Note: the PDK is modified. The flow below ran on IHP SG13G2 with a modified .lib file, in which the cells' delays, pin capacitances and power were randomly rescaled. The results are therefore not those of the original IHP SG13G2. The other PDK files (.lef, .gds, wire RC) are unchanged.

$ cat src/rtl/result_frame_accumulator.sv
// Frame accumulator for the 8-bit transform stream: per-frame saturating sum, max and min,
// published in registers with a one-cycle frame_done pulse.
module result_frame_accumulator #(
    parameter int FRAME_LEN = 8,
    parameter int SUM_W     = 12
) (
    input  logic             clk,
    input  logic             clear,
    input  logic             start,
    input  logic             in_valid,
    input  logic [7:0]       cct_data,
    output logic             busy,
    output logic             frame_done,
    output logic [SUM_W-1:0] frame_sum,
    output logic [7:0]       frame_max,
    output logic [7:0]       frame_min,
    output logic             overflow,
    output logic [7:0]       sample_count
);

    typedef enum logic [1:0] {IDLE, ACCUM, DONE} state_e;

    localparam logic [SUM_W-1:0] SUM_MAX  = {SUM_W{1'b1}};
    localparam logic [7:0]       LAST_IDX = 8'(FRAME_LEN - 1);

    state_e           state_q;
    logic             busy_q, frame_done_q, overflow_q, run_ovf_q;
    logic [SUM_W-1:0] frame_sum_q, run_sum_q;
    logic [7:0]       frame_max_q, frame_min_q, run_max_q, run_min_q, count_q;

    logic [SUM_W:0]   sum_wide;
    logic [SUM_W-1:0] run_sum_d;
    logic             run_ovf_d;
    logic [7:0]       run_max_d, run_min_d;

    // One spare carry bit detects saturation; the carry is sticky via run_ovf.
    always_comb begin
        sum_wide  = {1'b0, run_sum_q} + {{(SUM_W-7){1'b0}}, cct_data};
        run_ovf_d = run_ovf_q | sum_wide[SUM_W];
        run_sum_d = sum_wide[SUM_W] ? SUM_MAX : sum_wide[SUM_W-1:0];
        run_max_d = (cct_data > run_max_q) ? cct_data : run_max_q;
        run_min_d = (cct_data < run_min_q) ? cct_data : run_min_q;
    end

    // NOTE: all state is plain flops updated with non-blocking assignments; clear is
    // synchronous and wins over every other input, aborting any frame in flight.
    always_ff @(posedge clk) begin
        if (clear) begin
            state_q      <= IDLE;
            busy_q       <= 1'b0;
            frame_done_q <= 1'b0;
            frame_sum_q  <= '0;
            frame_max_q  <= '0;
            frame_min_q  <= '0;
            overflow_q   <= 1'b0;
            count_q      <= '0;
            run_sum_q    <= '0;
            run_max_q    <= '0;
            run_min_q    <= 8'hFF;
            run_ovf_q    <= 1'b0;
        end else begin
            frame_done_q <= 1'b0;
            case (state_q)
                IDLE: begin
                    if (start) begin
                        state_q   <= ACCUM;
                        busy_q    <= 1'b1;
                        run_sum_q <= '0;
                        run_max_q <= '0;
                        run_min_q <= 8'hFF;
                        run_ovf_q <= 1'b0;
                        count_q   <= '0;
                    end
                end
                ACCUM: begin
                    if (in_valid) begin
                        run_sum_q <= run_sum_d;
                        run_ovf_q <= run_ovf_d;
                        run_max_q <= run_max_d;
                        run_min_q <= run_min_d;
                        if (count_q == LAST_IDX) begin
                            // Publish including the final sample, so results are ready with frame_done.
                            frame_sum_q  <= run_sum_d;
                            frame_max_q  <= run_max_d;
                            frame_min_q  <= run_min_d;
                            overflow_q   <= run_ovf_d;
                            count_q      <= '0;
                            state_q      <= DONE;
                            busy_q       <= 1'b0;
                            frame_done_q <= 1'b1;
                        end else begin
                            count_q <= count_q + 8'd1;
                        end
                    end
                end
                DONE: begin
                    state_q <= IDLE;
                end
                default: begin
                    state_q <= IDLE;
                    busy_q  <= 1'b0;
                end
            endcase
        end
    end

    assign busy         = busy_q;
    assign frame_done   = frame_done_q;
    assign frame_sum    = frame_sum_q;
    assign frame_max    = frame_max_q;
    assign frame_min    = frame_min_q;
    assign overflow     = overflow_q;
    assign sample_count = count_q;

endmodule

$ cat config.mk
export PLATFORM = ihp-sg13g2
export DESIGN_NAME = result_frame_accumulator
export DESIGN_NICKNAME = d
export VERILOG_FILES = /design/src/rtl/result_frame_accumulator.sv
export SDC_FILE = /design/constraint.sdc
export NUM_CORES = 1
export LEC_CHECK = 0
export BUFFER_PORTS_ARGS = -buffer_cell sg13g2_buf_2
export CORE_MARGIN = 35
export CORE_UTILIZATION = 59
export CTS_CLUSTER_DIAMETER = 80
export CTS_CLUSTER_SIZE = 7
export DETAILED_ROUTE_END_ITERATION = 6
export GPL_ROUTABILITY_DRIVEN = 0
export LIB_FILES = /design/modified/sg13g2_stdcell_typ_1p20V_25C.lib
export PLACE_DENSITY_LB_ADDON = 0.25
export SYNTH_ARGS = -nofsm -noshare
export SYNTH_HDL_FRONTEND = slang
export SYNTH_SLANG_ARGS = --single-unit
$ cat constraint.sdc
create_clock -name clk -period 2.6 [get_ports clk]
set_input_delay 0.39 -clock clk [delete_from_list [all_inputs] [get_ports clk]]
set_output_delay 0.39 -clock clk [all_outputs]
set_load 0.005 [all_outputs]
$ cat ihp-sg13g2_excerpts/config.mk
# From ihp-sg13g2/config.mk (excerpt)
# The design's config.mk overrides what is set with ?=.
export DONT_USE_CELLS += \
sg13g2_lgcp_1 \
sg13g2_sighold \
sg13g2_slgcp_1 \
sg13g2_dfrbp_2
export MIN_ROUTING_LAYER    ?= Metal2
export MAX_ROUTING_LAYER    ?= Metal5
$ cat ihp-sg13g2_excerpts/tech.lef
# From ihp-sg13g2/lef/sg13g2_tech.lef (excerpt)
LAYER Metal1
  TYPE ROUTING ;
  DIRECTION HORIZONTAL ;
  PITCH 0.42 ;
  WIDTH 0.16 ;
END Metal1
LAYER Metal2
  TYPE ROUTING ;
  DIRECTION VERTICAL ;
  PITCH 0.48 ;
  WIDTH 0.20 ;
END Metal2
LAYER Metal3
  TYPE ROUTING ;
  DIRECTION HORIZONTAL ;
  PITCH 0.42 ;
  WIDTH 0.20 ;
END Metal3
LAYER Metal4
  TYPE ROUTING ;
  DIRECTION VERTICAL ;
  PITCH 0.48 ;
  WIDTH 0.20 ;
END Metal4
LAYER Metal5
  TYPE ROUTING ;
  DIRECTION HORIZONTAL ;
  PITCH 0.42 ;
  WIDTH 0.20 ;
END Metal5
# From ihp-sg13g2/lef/sg13g2_stdcell.lef (excerpt)
SITE CoreSite
  CLASS CORE ;
  SIZE 0.48 BY 3.78 ;
END CoreSite
$ cat ihp-sg13g2_excerpts/setRC.tcl
# From ihp-sg13g2/setRC.tcl (excerpt)
# kohm/um and pF/um, for estimates until the routed wires are extracted.
set_layer_rc -layer Metal2 -resistance 2.53519E-03 -capacitance 1.69121E-04
set_layer_rc -layer Metal3 -resistance 1.54329E-03 -capacitance 1.82832E-04
set_layer_rc -layer Metal4 -resistance 6.31424E-04 -capacitance 1.66454E-04
set_layer_rc -layer Metal5 -resistance 6.84051E-04 -capacitance 8.57431E-05
set_wire_rc -signal -resistance 2.07259E-03 -capacitance 1.73072E-04
set_wire_rc -clock -resistance 2.48603E-03 -capacitance 1.44812E-04
$ cat ihp-sg13g2_excerpts/modified/cells.lib
/* modified .lib: these are not the original PDK's values */
/* An excerpt, not the whole library; the values are the modified ones that the flow read. It holds,
   for a selection of cell families, the type with the most instances after synthesis of the first
   run. Some cells of the worst setup path after synthesis of the first run are included. Some of
   that path's arcs have their delay table, with only the index points near the path's slews and
   loads. Where several tables fit an arc's edges, the slowest sets its delay; tables that set no
   delay on this path are left out. The other tables are samples, cut to their first index points.
   Other cells, attributes and tables are omitted. */
/* /design/modified/sg13g2_stdcell_typ_1p20V_25C.lib (modified) */
library (sg13g2_stdcell_typ_1p20V_25C) {
  delay_model : table_lookup;
  capacitive_load_unit (1,pf);
  leakage_power_unit : "1pW";
  time_unit : "1ns";
  voltage_unit : "1V";
  input_threshold_pct_fall : 50;
  input_threshold_pct_rise : 50;
  nom_voltage : 1.2;
  output_threshold_pct_fall : 50;
  output_threshold_pct_rise : 50;
  slew_lower_threshold_pct_fall : 20;
  slew_lower_threshold_pct_rise : 20;
  slew_upper_threshold_pct_fall : 80;
  slew_upper_threshold_pct_rise : 80;
  power_lut_template (POWER_7x7ds1) {
    variable_1 : input_transition_time;
    variable_2 : total_output_net_capacitance;
  }
  lu_table_template (TIMING_DELAY_7x7ds1) {
    variable_1 : input_net_transition;
    variable_2 : total_output_net_capacitance;
  }
  power_lut_template (passive_POWER_7x1ds1) {
    variable_1 : input_transition_time;
  }
  cell (sg13g2_a21oi_1) {
    area : 9.072;
    cell_leakage_power : 107.608;
    pin (Y) {
      direction : "output";
      function : "!((A1*A2)+B1)";
      max_capacitance : 0.3;
    }
    pin (A1) {
      direction : "input";
      capacitance : 0.00286322;
    }
    pin (A2) {
      direction : "input";
      capacitance : 0.00289702;
    }
    pin (B1) {
      direction : "input";
      capacitance : 0.00273438;
    }
  }
  cell (sg13g2_a221oi_1) {
    area : 14.5152;
    pin (Y) {
      direction : "output";
      function : "!((A1*A2)+(B1*B2)+C1)";
      max_capacitance : 0.3;
      timing () {
        related_pin : "B2";
        timing_sense : negative_unate;
        timing_type : combinational;
        when : "(A1 * !A2 * B1 * !C1)";
        cell_rise (TIMING_DELAY_7x7ds1) {
          index_1 ("0.0186, 0.0966, 0.174");
          index_2 ("0.001, 0.0234, 0.039");
          values ( \
            "0.110556, 0.316107, 0.457478", \
            "0.140355, 0.347718, 0.489431", \
            "0.162214, 0.375271, 0.517157" \
          );
        }
      }
    }
    pin (A1) {
      direction : "input";
      capacitance : 0.00281822;
    }
    pin (A2) {
      direction : "input";
      capacitance : 0.00285235;
    }
    pin (B1) {
      direction : "input";
      capacitance : 0.0027783;
    }
    pin (B2) {
      direction : "input";
      capacitance : 0.00286956;
    }
    pin (C1) {
      direction : "input";
      capacitance : 0.0027131;
    }
  }
  cell (sg13g2_and2_1) {
    area : 9.072;
    cell_leakage_power : 118.345;
    pin (X) {
      direction : "output";
      function : "(A*B)";
      max_capacitance : 0.3;
      timing () {
        related_pin : "A";
        timing_sense : positive_unate;
        timing_type : combinational;
        cell_rise (TIMING_DELAY_7x7ds1) {
          index_1 ("0.0186, 0.0966");
          index_2 ("0.001, 0.0234");
          values ( \
            "0.0908276, 0.185062", \
            "0.134927, 0.230496" \
          );
        }
      }
    }
    pin (A) {
      direction : "input";
      capacitance : 0.00241543;
    }
    pin (B) {
      direction : "input";
      capacitance : 0.00240931;
    }
  }
  cell (sg13g2_buf_2) {
    area : 9.072;
    cell_leakage_power : 239.639;
    pin (X) {
      direction : "output";
      function : "A";
      max_capacitance : 0.6;
    }
    pin (A) {
      direction : "input";
      capacitance : 0.00264545;
    }
  }
  cell (sg13g2_buf_4) {
    area : 14.5152;
    pin (X) {
      direction : "output";
      function : "A";
      max_capacitance : 1.2;
      timing () {
        related_pin : "A";
        timing_sense : positive_unate;
        timing_type : combinational;
        cell_rise (TIMING_DELAY_7x7ds1) {
          index_1 ("0.0966, 0.174");
          index_2 ("0.001, 0.0936, 0.156");
          values ( \
            "0.213868, 0.359773, 0.442979", \
            "0.269931, 0.420535, 0.50342" \
          );
        }
      }
    }
    pin (A) {
      direction : "input";
      capacitance : 0.00373917;
    }
  }
  cell (sg13g2_dfrbpq_1) {
    area : 48.9888;
    cell_leakage_power : 536.042;
    pin (Q) {
      direction : "output";
      function : "IQ";
      max_capacitance : 0.3;
      timing () {
        related_pin : "CLK";
        timing_sense : non_unate;
        timing_type : rising_edge;
        cell_rise (TIMING_DELAY_7x7ds1) {
          index_1 ("0.0186, 0.0966, 0.174");
          index_2 ("0.001, 0.0234, 0.039");
          values ( \
            "0.162564, 0.230418, 0.275467", \
            "0.201638, 0.27009, 0.315259", \
            "0.228334, 0.29666, 0.341818" \
          );
        }
      }
    }
    pin (CLK) {
      direction : "input";
      capacitance : 0.00332362;
      internal_power () {
        rise_power (passive_POWER_7x1ds1) {
          index_1 ("0.0186, 0.0966");
          values ( \
            "0.0129248, 0.0124728" \
          );
        }
      }
    }
    pin (D) {
      direction : "input";
      capacitance : 0.00170354;
    }
    pin (RESET_B) {
      direction : "input";
      capacitance : 0.00610399;
    }
    ff (IQ,IQN) {
      clear : "RESET_B'";
      clocked_on : "CLK";
      next_state : "D";
    }
  }
  cell (sg13g2_inv_1) {
    area : 5.4432;
    cell_leakage_power : 56.7029;
    pin (Y) {
      direction : "output";
      function : "!(A)";
      max_capacitance : 0.3;
      timing () {
        related_pin : "A";
        timing_sense : negative_unate;
        timing_type : combinational;
        cell_rise (TIMING_DELAY_7x7ds1) {
          index_1 ("0.0186, 0.0966, 0.174");
          index_2 ("0.001, 0.0234");
          values ( \
            "0.0213873, 0.0882928", \
            "0.0414267, 0.132474", \
            "0.0514377, 0.167471" \
          );
        }
      }
    }
    pin (A) {
      direction : "input";
      capacitance : 0.00326889;
    }
  }
  cell (sg13g2_mux2_1) {
    area : 18.144;
    cell_leakage_power : 184.754;
    pin (X) {
      direction : "output";
      function : "(!S*A0)+(S*A1)";
      max_capacitance : 0.3;
      timing () {
        related_pin : "A0";
        timing_sense : positive_unate;
        timing_type : combinational;
        cell_rise (TIMING_DELAY_7x7ds1) {
          index_1 ("0.0186, 0.0966");
          index_2 ("0.001, 0.0234");
          values ( \
            "0.0972031, 0.184091", \
            "0.140898, 0.228195" \
          );
        }
      }
    }
    pin (A0) {
      direction : "input";
      capacitance : 0.00319763;
    }
    pin (A1) {
      direction : "input";
      capacitance : 0.0033173;
    }
    pin (S) {
      direction : "input";
      capacitance : 0.00580786;
    }
  }
  cell (sg13g2_nand2_1) {
    area : 7.2576;
    cell_leakage_power : 96.6823;
    pin (Y) {
      direction : "output";
      function : "!(A*B)";
      max_capacitance : 0.3;
    }
    pin (A) {
      direction : "input";
      capacitance : 0.00372285;
    }
    pin (B) {
      direction : "input";
      capacitance : 0.00384177;
    }
  }
  cell (sg13g2_nand2b_2) {
    area : 14.5152;
    pin (Y) {
      direction : "output";
      function : "!(!A_N*B)";
      max_capacitance : 0.6;
      timing () {
        related_pin : "A_N";
        timing_sense : positive_unate;
        timing_type : combinational;
        cell_fall (TIMING_DELAY_7x7ds1) {
          index_1 ("0.0186, 0.0966, 0.174");
          index_2 ("0.001, 0.0468");
          values ( \
            "0.155795, 0.348231", \
            "0.226416, 0.419267", \
            "0.274797, 0.470022" \
          );
        }
      }
    }
    pin (A_N) {
      direction : "input";
      capacitance : 0.00283759;
    }
    pin (B) {
      direction : "input";
      capacitance : 0.0072442;
    }
  }
  cell (sg13g2_nor2_1) {
    area : 7.2576;
    cell_leakage_power : 129.361;
    pin (Y) {
      direction : "output";
      function : "!(A+B)";
      max_capacitance : 0.3;
      internal_power () {
        related_pin : "B";
        rise_power (POWER_7x7ds1) {
          index_1 ("0.0186, 0.0966");
          index_2 ("0.001, 0.0234");
          values ( \
            "0.00197527, 0.00234472", \
            "0.0019015, 0.00212074" \
          );
        }
      }
    }
    pin (A) {
      direction : "input";
      capacitance : 0.00301027;
    }
    pin (B) {
      direction : "input";
      capacitance : 0.00288987;
    }
  }
  cell (sg13g2_nor3_2) {
    area : 16.3296;
    pin (Y) {
      direction : "output";
      function : "!(A+B+C)";
      max_capacitance : 0.6;
      timing () {
        related_pin : "C";
        timing_sense : negative_unate;
        timing_type : combinational;
        cell_rise (TIMING_DELAY_7x7ds1) {
          index_1 ("0.0966, 0.174");
          index_2 ("0.001, 0.0468");
          values ( \
            "0.0917762, 0.373347", \
            "0.110604, 0.413751" \
          );
        }
      }
    }
    pin (A) {
      direction : "input";
      capacitance : 0.00570209;
    }
    pin (B) {
      direction : "input";
      capacitance : 0.00569428;
    }
    pin (C) {
      direction : "input";
      capacitance : 0.00551613;
    }
  }
  cell (sg13g2_o21ai_1) {
    area : 9.072;
    cell_leakage_power : 126.64;
    pin (Y) {
      direction : "output";
      function : "!((A1+A2)*B1)";
      max_capacitance : 0.3;
      timing () {
        related_pin : "A1";
        timing_sense : negative_unate;
        timing_type : combinational;
        cell_fall (TIMING_DELAY_7x7ds1) {
          index_1 ("0.0186, 0.0966, 0.174");
          index_2 ("0.001, 0.0234");
          values ( \
            "0.0574649, 0.175316", \
            "0.0907831, 0.218928", \
            "0.111459, 0.25581" \
          );
        }
      }
      internal_power () {
        related_pin : "B1";
        rise_power (POWER_7x7ds1) {
          index_1 ("0.0186, 0.0966");
          index_2 ("0.001, 0.0234");
          values ( \
            "0.0014327, 0.00186716", \
            "0.00130295, 0.00166749" \
          );
        }
      }
    }
    pin (A1) {
      direction : "input";
      capacitance : 0.00367499;
    }
    pin (A2) {
      direction : "input";
      capacitance : 0.00364125;
    }
    pin (B1) {
      direction : "input";
      capacitance : 0.0034985;
    }
  }
  cell (sg13g2_or2_1) {
    area : 9.072;
    cell_leakage_power : 109.15;
    pin (X) {
      direction : "output";
      function : "(A+B)";
      max_capacitance : 0.3;
      timing () {
        related_pin : "A";
        timing_sense : positive_unate;
        timing_type : combinational;
        cell_rise (TIMING_DELAY_7x7ds1) {
          index_1 ("0.0186, 0.0966, 0.174");
          index_2 ("0.001, 0.0234, 0.039");
          values ( \
            "0.0580577, 0.126011, 0.170747", \
            "0.0963363, 0.164829, 0.209619", \
            "0.121022, 0.19041, 0.235158" \
          );
        }
      }
    }
    pin (A) {
      direction : "input";
      capacitance : 0.00266625;
    }
    pin (B) {
      direction : "input";
      capacitance : 0.00248089;
    }
  }
  cell (sg13g2_tiehi) {
    area : 7.2576;
    cell_leakage_power : 63.292;
    pin (L_HI) {
      direction : "output";
      function : "1";
    }
  }
  cell (sg13g2_xnor2_1) {
    area : 14.5152;
    cell_leakage_power : 202.558;
    pin (Y) {
      direction : "output";
      function : "!(A^B)";
      max_capacitance : 0.3;
      timing () {
        related_pin : "A";
        timing_sense : non_unate;
        timing_type : combinational;
        cell_rise (TIMING_DELAY_7x7ds1) {
          index_1 ("0.0186, 0.0966, 0.174");
          index_2 ("0.001, 0.0234, 0.039");
          values ( \
            "0.0641874, 0.21997, 0.326089", \
            "0.0966866, 0.257928, 0.364477", \
            "0.116876, 0.290713, 0.398183" \
          );
        }
      }
    }
    pin (A) {
      direction : "input";
      capacitance : 0.00736454;
    }
    pin (B) {
      direction : "input";
      capacitance : 0.00666569;
    }
  }
}
Results with the modified .lib:
# Cells and area after synthesis of the first run, for the excerpt's cell types
# synth_cells_by_type
cell,count,area_um2
dfrbpq_1,70,3429.2
o21ai_1,54,489.9
nor2_1,47,341.1
nand2_1,39,283.0
a21oi_1,37,335.7
inv_1,21,114.3
buf_2,15,136.1
and2_1,11,99.8
a221oi_1,9,130.6
xnor2_1,9,130.6
buf_4,7,101.6
nor3_2,3,49.0
or2_1,3,27.2
mux2_1,2,36.3
nand2b_2,1,14.5
tiehi,1,7.3
types not in the excerpt (19),181,1946.4
all cells,510,7672.6

# Slew, load and delay along the worst setup path after synthesis of the first run
# Ideal clock, no wire load.
# synth_path_start
path_type,input to register
port_arrival_ns,0.3900
# synth_path_arcs
cell,arc,edge_in_out,input_transition_ns,fanout,output_load_pF,arc_delay_ns,t_out_ns
buf_8,A -> X,rise -> rise,0.0000,10,0.0289,0.1097,0.4997
a22oi_1,B1 -> Y,rise -> fall,0.0514,1,0.0028,0.0598,0.5595
a221oi_1,B2 -> Y,fall -> rise,0.0589,1,0.0039,0.1527,0.7122
buf_4,A -> X,rise -> rise,0.1234,5,0.0142,0.2543,0.9665
a21oi_1,B1 -> Y,rise -> fall,0.0688,1,0.0028,0.0430,1.0095
nand2b_2,A_N -> Y,fall -> fall,0.0509,3,0.0142,0.2405,1.2500
nor3_2,C -> Y,fall -> rise,0.1462,7,0.0283,0.2796,1.5296
buf_8,A -> X,rise -> rise,0.3140,10,0.0364,0.3146,1.8442
o21ai_1,A1 -> Y,rise -> fall,0.0843,1,0.0028,0.0960,1.9402
a21oi_1,A2 -> Y,fall -> rise,0.0543,1,0.0017,0.0741,2.0143
# synth_path_end
arrival_ns,2.0143
required_time_ns,2.4624
slack_ns,0.4481

Results with the modified .lib:
==> results.md, run 1 <==
- The share of layout cells above drive strength 1 is between 10% and 20%.
- Global routing used about a tenth of the available Metal3 tracks.
- Port buffering added 50 buffers.
- The minimum clock period is between 2 and 2.5 ns.
- The count of endpoints failing hold in the final timing report is 0.
- The number of cells in the finished layout apart from fillers is between 600 and 700.
- The max-fanout violation count was 1.
- The count of cell types in the netlist is 35.
- The number of synthesized register bits is 70.
- For this block, the initial DRC count from the detailed router was 250.
- At the pin with the least slew margin, the transition time is about 0.63 ns.
- The most crowded layer after global routing is Metal2.
- Along the worst hold path, the cell count comes to 3.
- In the global route stage, Metal2 resource usage came out at 16.4%.
- The number of antenna violations at the first check in global routing is 0.
- The worst setup path is of the flip-flop to flip-flop kind.
- The checks that failed: max-fanout violations.
- Counting every instance in the synthesized netlist gives 510.
- The run finished, with violations left.
- Summed over all cells, the static leakage comes to between 0.2 and 0.3 uW.
- The post-CTS setup repair buffer count is 0.
- The die is between 150 and 200 um wide.
- The power density over cell area is just under 300 nW/um^2.
- The maximum number of pins on one net before global-route repair is 17.
- The netlist area before placement is 7670 sq um.
- In this run the number of H-tree levels came out at 4.
- The initial standard-cell utilization of the core is about three fifths.
- The detailed placement HPWL is around 13 mm.
- The count of antenna diodes in the layout is 0.
- In the global route stage, Metal4 resource usage came out at less than 1%.
- The CTS tree is built.
- The sequential cell area fraction in the yosys report is 44.7%.
- After detailed routing, the average wire length per cell comes to ~25 um.
- STA classifies the critical path startpoint as a flip-flop.
- The number of buffers created by CTS is 17.
- After filler insertion, the fill cell instance count of the layout stands at 615.
- The die is roughly 180 um tall.
- The start of the worst register-to-register path is run_sum_q[9].
- The floorplan step defined a die boundary enclosing about 34000 sq um.
- The beginning of the worst hold path is cct_data[7].
- The worst setup skew after layout is roughly 0.0089 ns.
- The number of global-route vias before repair is roughly 4000.
- The final routed wirelength across all metal layers is 16.6 mm.
- The worst hold slack after final layout is about 0.048 ns.
- The count of nets after finishing is 671.
- By instance count, the leading cell after synthesis is dfrbpq_1.
- By count the netlist is led by dfrbpq_1 (70), o21ai_1 (54), nor2_1 (47).
- The endpoint identified for the worst register-to-register timing path is frame_sum[7].
- The first detailed-routing pass took 4 iterations.
- The max-slew violation count is 0.
- The inserted tap cell count is 0.
- The total clock sinks is 70.
- The synthesized design devotes to its leading area cell type between 40% and 50% of total area.
- For this run, design rule violations remaining after detail routing come to 0.
- By area the synthesized netlist is led by dfrbpq_1 (45%), o21ai_1 (6.4%), nor3_1 (4.7%).
- The final standard cell area without fillers is 9000 sq um.
- After global routing the overflow that remains totals 0.
- In the global route stage, overall resource usage came out at around 6.6%.
- The number of cells on the worst reg-to-reg path is 7.
- The cell type with the largest total area after synthesis is dfrbpq_1.
- The buffer levels on the longest clock path is 2.
- The first element of the critical path is run_sum_q[9].
- The insertion delay to the later sink of the worst-skew pair is 0.71 ns.
- Wire segments on Metal4 add up to about 1.0 mm in the final route.
- The via-per-instance ratio is 6.07.
- The worst hold path terminates at run_max_q[7].
- Timing would allow up to 418 MHz.
- After layout, the worst path uses 92.1% of the clock period.
- The arrival time of the worst setup path is 2.95 ns.
- Setup violations remaining at the end of the flow were counted as 0.
- After floorplanning, the core was divided into 29 placement rows.
- The most used flip-flop cell after synthesis is dfrbpq_1.
- The worst-case IR drop observed on VDD is approximately 3.5 mV.
- Data on the critical path is required at its endpoint by 3.16 ns.
- The worst setup slack for register-to-register paths is about 0.21 ns.
- The worst pin sits at a relative slew slack of roughly 75%.
- The remaining antenna violation count after routing is 0.
- between 50 and 60 I/O pins were placed.
- Of all nets on the critical path, the largest fanout is 6.
- Summed over all nets, wire length on Metal3 after detailed routing comes to between 7 and 8 mm.
- Setup repair after global routing left no endpoint under its margin.
- The routed layout has approximately 4000 vias.
- Once placement completed, the tool counted placed cells totaling 639.
- Max-cap violations in this run came to 0.
- Compared with the post-synthesis result, the final layout area differs by 17.3%.
- The clock root buffer is buf_4.
- After floorplanning, the core was sized to cover between 10000 and 15000 sq um.
- The sort of element at the end of the critical path is a flip-flop.
- Once placement finished, the instance area stood at 8540 sq um.
- The worst hold-check path type is input port to flip-flop.
- Clock-pin slew was measured on the worst setup and hold paths at 0.08 ns.
- The multi-input combinational cells in the finished layout cover a total of 3590 sq um.
- The synthesized area divided by synthesized cell count is approximately 15 sq um.
- The routed length on Metal2 is 8.18 mm.
- The register cell area after layout is ~3400 sq um.
- The first global-routing pass estimated ~26 mm of wire.
- For this run, the number of Yosys warnings is 1.
==> registers in the layout, indices dropped and copies added (netlist names) <==
signal,cells
busy,1
frame_done,1
frame_max,8
frame_min,8
frame_sum,12
overflow,1
run_max_q,8
run_min_q,8
run_ovf_q,1
run_sum_q,12
sample_count,8
state_q,2
==> through the flow <==
| stage | setup slack [ns] | power (uW) | util, % | setup TNS (ns) |
|---|---|---|---|---|
| floorplan | 0.448 | 1860 | - | 0 |
| global placement | 0.112 | 1900 | 68.5 | 0 |
| detailed placement | -0.00650 | 1900 | 68.5 | -0.00994 |
| CTS | 0.229 | 2660 | 72.2 | 0 |
| global route | 0.0138 | 2730 | 72.2 | 0 |
| finish | 0.205 | 2650 | 72.2 | 0 |
==> placed cells by master, fill, tap and decap left out, drive strengths merged <==
cell type    instances
nor4                 5
a21oi               40
dlygate4sd3          1
nand3b               4
xor2                 7
xnor2                9
dfrbpq              70
and2                11
and4                 2
inv                 31
or2                  4
a21o                10
and3                 4
nand4                6
nor2b               14
nor2                48
nand3               28
tiehi               70
nand2b              21
mux2                 2
o21ai               54
a22oi               13
nor3                43
a221oi               9
nand2               42
buf                119
==> critical path, stage by stage (launching register included) <==
cell,delay [ns]
dfrbpq_1,0.28
nand4_1,0.63
nand3_1,0.39
nand2b_1,0.28
a21oi_1,0.08
nor4_2,0.25
nand2_2,0.18
o21ai_1,0.16
==> metal layers <==
layer | share of wire (%) | vias to the layer above
Metal1 | - | 2053
Metal2 | 49 | 1823
Metal3 | 44 | 170
Metal4 | 6.1 | 3
Metal5 | 0.14 | -
==> how the worst max path moves through the flow <==
stage	to	slack (ns)	cells after the start
after global routing	frame_sum[7]	0.01	7
after detailed placement	frame_sum[1]	-0.007	9
after floorplan	run_sum_q[0]	0.45	10
after global placement	frame_sum[0]	0.11	9
after CTS	frame_sum[0]	0.23	8
final	frame_sum[7]	0.21	7
==> final cells by class <==
cell class / instances / area share [%]
flip-flops and latches: 70 / 38.1
inverters: 21 / 1.27
clock inverters: 10 / 0.605
multi-input cells: 376 / 39.9
tie cells: 70 / 5.64
clock buffers: 17 / 4.35
repair buffers: 103 / 10.1
==> cells by family (layout without fill, tap and decap cells) <==
group           Yosys count  count (layout)  share of synthesized area (%)
buf+inv                  63             151                           8.39
simple gates            232             232                           26.8
other cells               1              70                         0.0946
mux                       2               2                          0.473
compound gates          126             126                           16.5
flops                    70              70                           44.7
xor+xnor                 16              16                           3.03
==> power breakdown <==
part	internal [uW]	switching, uW
clock network	451	327
registers	1690	14.3
logic	53.6	115
total	2190	457
==> repair_timing <==
action / in CTS / in global routing
gates resized for setup: 0 / 1
setup endpoints to repair: 0 / 1
hold buffers: 1 / 0
endpoints found under the hold margin: 1 / 0
Power figures use the tool's default switching activity.
==> inputs of run 2 (changes only) <==
Settings changed: CORE_ASPECT_RATIO from default to 1.25.
Results with the modified .lib:
==> run 2 against run 1 <==
Net effect:
- the run still ends with max-fanout violations unresolved
- sequential cell count stayed put
- largest cell class unchanged
- critical path depth is 1 higher
- sequential share of layout area stayed put
- via count is 0.64% higher
==> results.md, run 2 (synthesis gave the netlist of run 1 again) <==
- The number of buffers created by CTS is 17 (unchanged).
- The leakage power of the design came to 0.281 uW (was 0.292 uW).
- The total instance count after detailed placement is 637 (was 639).
- The first-pass GRT wire length came to 26.0 mm (was 25.6 mm).
- The switching power is 464 uW (was 457 uW).
- The max-slew violation count is 0 (unchanged).
- The max-capacitance violation count is 0 (unchanged).
- The remaining antenna violation count after routing was 0 (unchanged).
- The cell-internal power is 2190 uW (about the same).
- The worst setup skew after layout is 0.0113 ns (was 0.00895 ns).
- The number of global-route vias before repair came to 3976 (was 3930).
- The maximum fanout along the worst path came to 8 (was 6).
- The count of buffers from port buffering is 50 (unchanged).
- Violated checks: max-fanout violations (unchanged).
- The total clock sinks was 70 (unchanged).
- The power density over cell area is 295 nW/um^2 (was 294 nW/um^2).
- The count of nets after finishing came to 670 (was 671).
- The switching fraction of total power is 17.5% (was 17.3%).
- The inserted tap cell count is 0 (unchanged).
- The worst setup slack for register-to-register paths is 0.24 ns (was 0.21 ns).
- The die boundary width is 172 um (was 184 um).
- The remaining routing DRC violations is 0 (unchanged).
- The arrival time of the worst setup path came to 2.92 ns (was 2.95 ns).
- The post-CTS setup repair buffer count is 0 (unchanged).
- The leftover overflow at the end of global routing was 0 (unchanged).
- The height of the die is 198 um (was 184 um).
- The smallest setup slack after layout is 0.241 ns (was 0.205 ns).
- The CTS tree is built (unchanged).
- Highest-count cells in the layout ignoring fill and taps: dfrbpq_1 (70), tiehi (70), buf_2 (57), o21ai_1 (54), nor2_1 (47) (was dfrbpq_1 (70), tiehi (70), buf_2 (58), o21ai_1 (54), nor2_1 (47)).
- The insertion delay to the later sink of the worst-skew pair was 0.72 ns (was 0.71 ns).
- The core area is 12300 sq um (was 12500 sq um).
- The worst hold slack after final layout is 0.0287 ns (was 0.0478 ns).
- The maximum level of the CTS H-tree is 4 (unchanged).
- The number of antenna violations at the first check in global routing is 0 (unchanged).
- The detailed placement HPWL is 13.2 mm (was 13.3 mm).
- The number of optimization iterations in the first detailed-route pass was 5 (was 4).
- The part of the total power dissipated in the clock network is 29.6% (was 29.4%).
- The worst slew slack as a fraction of its limit came to 74.7% (was 74.8%).
- The critical path launch point type was a flip-flop (unchanged).
- The final routed wirelength across all metal layers is 16.7 mm (was 16.6 mm).
- The area added between synthesis and finish is 17.3% (unchanged).
- The count of routing violations after the opening detailed-route iteration is 297 (was 250).
- The I/O pin count is 51 (unchanged).
- The relative contribution of sequential cells to total power is 64.0% (was 64.2%).
- The die area is 34000 sq um (was 33900 sq um).
- The final standard cell area without fillers is 9000 sq um (unchanged).
- The post-cts resize count is 0 (unchanged).
- The worst IR drop on VDD is 4.60 mV (was 3.54 mV).
- The number of cells in the finished layout apart from fillers was 666 (was 667).
- The worst hold-check path type is input port to flip-flop (unchanged).
- The total of fill cells in the finished design was 607 (was 615).
- The max-fanout violation count is 1 (unchanged).
- The placement row count is 32 (was 29).
- The multi-input combinational cell area was 3590 sq um (unchanged).
- The ratio of final minimum period to clock period was 90.7% (was 92.1%).
- The setup TNS is 0 ns (unchanged).
- The global routing usage summed across all routing layers is 6.70% (was 6.60%).
- The register cell area after layout is 3430 sq um (unchanged).
- The maximum clock frequency is 424 MHz (was 418 MHz).
- Run status: complete, but fails checks (unchanged).
- The count of endpoints failing hold in the final timing report is 0 (unchanged).
- The count of antenna diodes in the layout is 0 (unchanged).
- The critical path data required time is 3.16 ns (about the same).
- The pre-CTS setup slack is 0.0562 ns (was -0.00650 ns).
- The minimum clock period is 2.36 ns (was 2.39 ns).
- Setup repair after global routing missed its margin: no (unchanged).
- The via-per-instance ratio came to 6.12 (was 6.07).
- The clock slew at the register clock pins of the worst setup and hold paths was 0.08 ns (about the same).
- The share of layout cells above drive strength 1 is 13.5% (was 13.6%).
- The combinational power share is 6.4% (about the same).
- The sort of element at the end of the critical path is a flip-flop (unchanged).
- The worst setup path category is flip-flop to flip-flop (unchanged).
- The buffer levels on the longest clock path is 2 (unchanged).
- The count of hold buffers inserted by post-cts repair is 1 (unchanged).
- The total of endpoints with negative setup slack in the final report was 0 (unchanged).
- The initial standard-cell utilization of the core is 62.3% (was 61.5%).
- The routed wire length per instance is 25.1 um (was 24.9 um).
- The worst-margin pin slew is 0.633 ns (was 0.631 ns).
- The maximum number of pins on one net before global-route repair is 17 (unchanged).
- The via count came to 4075 (was 4049).
- The post-place instance area is 8520 sq um (was 8540 sq um).
- The clock root buffer is buf_4 (unchanged).
-- run 2: final timing paths --
kind	end	cells past startpoint	from
setup / recovery	frame_max[0]	8	sample_count[5]
hold reg to reg	run_max_q[7]	2	run_max_q[7]
hold / removal	run_max_q[7]	3	cct_data[7]
setup reg to reg	frame_max[0]	8	sample_count[5]
-- run 2: power groups by stage --
stage / Clock, uW / Combinational (uW) / Sequential, uW
floorplan: 0 / 130 / 1730
detailed placement: 0 / 162 / 1740
CTS: 797 / 164 / 1700
global route: 856 / 186 / 1700
global placement: 0 / 158 / 1740
finish: 786 / 170 / 1700
-- run 2: metrics by stage --
step,power (uW),utilization [%]
2_1_floorplan,1860,-
3_3_place_gp,1900,69.2
3_5_place_dp,1900,69.2
4_1_cts,2660,73.0
5_1_grt,2740,73.1
6_report,2650,73.1
-- run 2: worst max-delay path: stages (launching register included) --
cell	delay [ns]
dfrbpq_1	0.25
nor4_1	0.37
inv_1	0.10
nor3_2	0.29
and2_1	0.40
buf_8	0.31
buf_1	0.22
o21ai_1	0.10
nor3_1	0.16
-- run 2: metal layers --
metal / wire length [um] / vias up / part of all wire, % / global-route usage (%)
Metal5: 26 / - / 0.16 / 0
Metal4: 1090 / 2 / 6.5 / 0.0773
Metal3: 7060 / 177 / 42 / 10.3
Metal2: 8520 / 1841 / 51 / 17.1
Metal1: - / 2055 / - / -
-- run 2: final cells by class --
type,count,share of cell area [%]
timing repair buffer,102,10.1
clock buffer,17,4.35
inverter,21,1.27
tie,70,5.64
sequential,70,38.1
clock inverter,10,0.605
multi-input combinational,376,39.9
==> inputs of run 3 (changes only) <==
Settings changed: GPL_TIMING_DRIVEN from default to 0, PLACE_DENSITY from default to 0.87, PLACE_DENSITY_LB_ADDON 0.25 to default.
Results with the modified .lib:
==> run 3 against run 2 <==
Net effect:
- cell count grew 4.7%
- die area unchanged
- count of clock-buffer cells in the layout stayed put
- worst setup slack worse by 0.099 ns
- maximum frequency is 4.0% lower
- total power rose by 0.77%
- core utilization up 4.0 points
- register-to-register slack worse by 0.099 ns
- design area increased by 5.5%
- sequential cell count stayed put
- critical path type unchanged
- the flow still finishes with violations (max-fanout violations)
- largest power group unchanged
==> results.md, run 3 (synthesis gave the netlist of run 1 again) <==
- The part of the total power dissipated in the clock network is 29.4% (was 29.6%).
- The commonest non-fill, non-tap cell in the layout is buf_2.
- The die boundary width is 172 um (unchanged).
- The inserted tap cell count is 0 (unchanged).
- The global routing usage summed across all routing layers came to 7.28% (was 6.70%).
- The ratio of final minimum period to clock period is 94.5% (was 90.7%).
- The buffer levels on the longest clock path is 2 (unchanged).
- The max-slew violation count was 0 (unchanged).
- The number of optimization iterations in the first detailed-route pass is 4 (was 5).
- The via count came to 4384 (was 4075).
- The number of cells on the worst reg-to-reg path is 11 (was 8).
- The initial standard-cell utilization of the core is 62.3% (unchanged).
- The leakage power of the design is 0.268 uW (was 0.281 uW).
- The critical path data required time came to 3.19 ns (was 3.16 ns).
- The cell-internal power was 2200 uW (was 2190 uW).
- The core area is 12300 sq um (unchanged).
- The number of buffers created by CTS was 17 (unchanged).
- The minimum clock period was 2.46 ns (was 2.36 ns).
- The count of buffers from port buffering is 48 (was 50).
- The max-fanout violation count came to 1 (unchanged).
- The area added between synthesis and finish is 23.7% (was 17.3%).
- The insertion delay to the later sink of the worst-skew pair was 0.72 ns (about the same).
- The count of hold buffers inserted by post-cts repair is 0 (was 1).
- The number of cells traversed by the worst hold path came to 4 (was 3).
- The count of endpoints failing hold in the final timing report is 0 (unchanged).
- The final standard cell area without fillers is 9490 sq um (was 9000 sq um).
- The sort of element at the end of the critical path was a flip-flop (unchanged).
- The final routed wirelength across all metal layers is 18.6 mm (was 16.7 mm).
- The height of the die came to 198 um (unchanged).
- The clock root buffer is buf_4 (unchanged).
- The total clock sinks was 70 (unchanged).
- The sum of Metal3 wire segment lengths after detailed routing is 7.67 mm (was 7.06 mm).
- The remaining routing DRC violations came to 0 (unchanged).
- Highest-count cells in the layout ignoring fill and taps: buf_2 (76), dfrbpq_1 (70), tiehi (70), o21ai_1 (54), nor2_1 (47) (was dfrbpq_1 (70), tiehi (70), buf_2 (57), o21ai_1 (54), nor2_1 (47)).
- The switching fraction of total power is 17.7% (was 17.5%).
- The remaining antenna violation count after routing came to 0 (unchanged).
- The switching power is 472 uW (was 464 uW).
- The arrival time of the worst setup path came to 3.05 ns (was 2.92 ns).
- The count of routing violations after the opening detailed-route iteration came to 367 (was 297).
- The detailed placement HPWL is 14.3 mm (was 13.2 mm).
- The maximum fanout along the worst path is 6 (was 8).
- The die area is 34000 sq um (unchanged).
- The number of global-route vias before repair came to 4113 (was 3976).
- The critical path launch point type is a flip-flop (unchanged).
- The worst hold slack after final layout came to 0.0656 ns (was 0.0287 ns).
- The worst-margin pin slew was 0.406 ns (was 0.633 ns).
- The worst IR drop on VDD came to 2.69 mV (was 4.60 mV).
- The Metal4 wire length is 2.19 mm (was 1.09 mm).
- The total of endpoints with negative setup slack in the final report is 0 (unchanged).
- The leftover overflow at the end of global routing is 0 (unchanged).
- The maximum clock frequency is 407 MHz (was 424 MHz).
- The I/O pin count is 51 (unchanged).
- The clock slew at the register clock pins of the worst setup and hold paths is 0.08 ns (about the same).
- The relative contribution of sequential cells to total power is 63.4% (was 64.0%).
- The maximum number of pins on one net before global-route repair is 17 (unchanged).
- The count of nets after finishing is 701 (was 670).
- The combinational power share is 7.2% (was 6.4%).
- The routed length on Metal2 is 8.74 mm (was 8.52 mm).
- The max-capacitance violation count is 0 (unchanged).
- The first-pass GRT wire length came to 27.6 mm (was 26.0 mm).
- The count of antenna diodes in the layout is 0 (unchanged).
- The via-per-instance ratio was 6.29 (was 6.12).
- The placement row count is 32 (unchanged).
- The worst hold-check path type is input port to flip-flop (unchanged).
- Run status: complete, but fails checks (unchanged).
- The maximum level of the CTS H-tree is 4 (unchanged).
- The setup TNS is 0 ns (unchanged).
- Violated checks: max-fanout violations (unchanged).
- The post-place instance area came to 8810 sq um (was 8520 sq um).
- The worst slew slack as a fraction of its limit came to 83.8% (was 74.7%).
- The routed wire length per instance is 26.7 um (was 25.1 um).
- The worst setup skew after layout came to 0.00830 ns (was 0.0113 ns).
- The share of layout cells above drive strength 1 came to 18.8% (was 13.5%).
- The CTS tree is built (unchanged).
- The power density over cell area is 282 nW/um^2 (was 295 nW/um^2).
- The number of antenna violations at the first check in global routing is 0 (unchanged).
- The total of fill cells in the finished design is 546 (was 607).
- The worst setup path category is flip-flop to flip-flop (unchanged).
run 3: changes by cell type in the layout (fill, tap and decap cells not counted):
cell / delta
buf_8: +10
nand2_2: +1
nor4_1: -1
buf_2: +19
dlygate4sd3_1: -2
buf_4: +10
nand2_1: -1
buf_1: -6
nor4_2: +1
run 3: final cells by class:
| cell class | instances | area, sq um | area share, % |
|---|---|---|---|
| sequential | 70 | 3430 | 36.1 |
| multi-input combinational | 376 | 3610 | 38.0 |
| clock buffer | 17 | 392 | 4.13 |
| buffer | 42 | 535 | 5.64 |
| inverter | 21 | 114 | 1.20 |
| tie | 70 | 508 | 5.35 |
| clock inverter | 10 | 54.4 | 0.573 |
| timing repair buffer | 91 | 853 | 8.98 |
run 3: power groups by stage:
stage	logic [uW]	registers [uW]	clock network [uW]
floorplan	130	1730	0
global placement	167	1740	0
detailed placement	181	1740	0
CTS	184	1700	797
global route	210	1690	847
finish	193	1700	786
run 3: per-stage QoR:
stage / utilization, % / instances / setup WS [ns] / power, uW
finish: 77.1 / 697 / 0.142 / 2680
global placement: 69.9 / 627 / -0.0594 / 1900
global route: 77.1 / 697 / -0.0220 / 2750
CTS: 75.8 / 685 / 0.0163 / 2680
detailed placement: 71.6 / 655 / -1.03 / 1920
floorplan: - / 579 / 0.448 / 1860
run 3: timing repair:
| action | in CTS | in global routing |
|---|---|---|
| resized for setup | 17 | 15 |
| pin swaps | 2 | 5 |
| setup endpoints to repair | 56 | 48 |
| gates cloned | 0 | 0 |
| setup buffers | 3 | 12 |
run 3: critical path, cell delays in order, from the launching register on:
cell	delay, ns
dfrbpq_1	0.23
buf_8	0.17
nor2_1	0.10
a221oi_1	0.19
buf_4	0.28
a21oi_1	0.04
nand2b_2	0.29
nor3_2	0.30
buf_8	0.29
buf_1	0.23
nor3_1	0.12
nor2_1	0.09
run 3: worst paths after layout:
path / startpoint / endpoint / slack [ns]
worst max-delay path: run_sum_q[4] / frame_sum[4] / 0.14
worst min-delay path: in_valid / state_q[0] / 0.07
worst max register to register: run_sum_q[4] / frame_sum[4] / 0.14
worst min register to register: busy / busy / 0.36
run 3: metal layers:
layer	track usage (%)	up-vias	share of wire [%]
Metal1	-	2114	-
Metal2	18.1	1967	47
Metal3	10.8	299	41
Metal4	0.980	4	12
Metal5	0	-	0.064
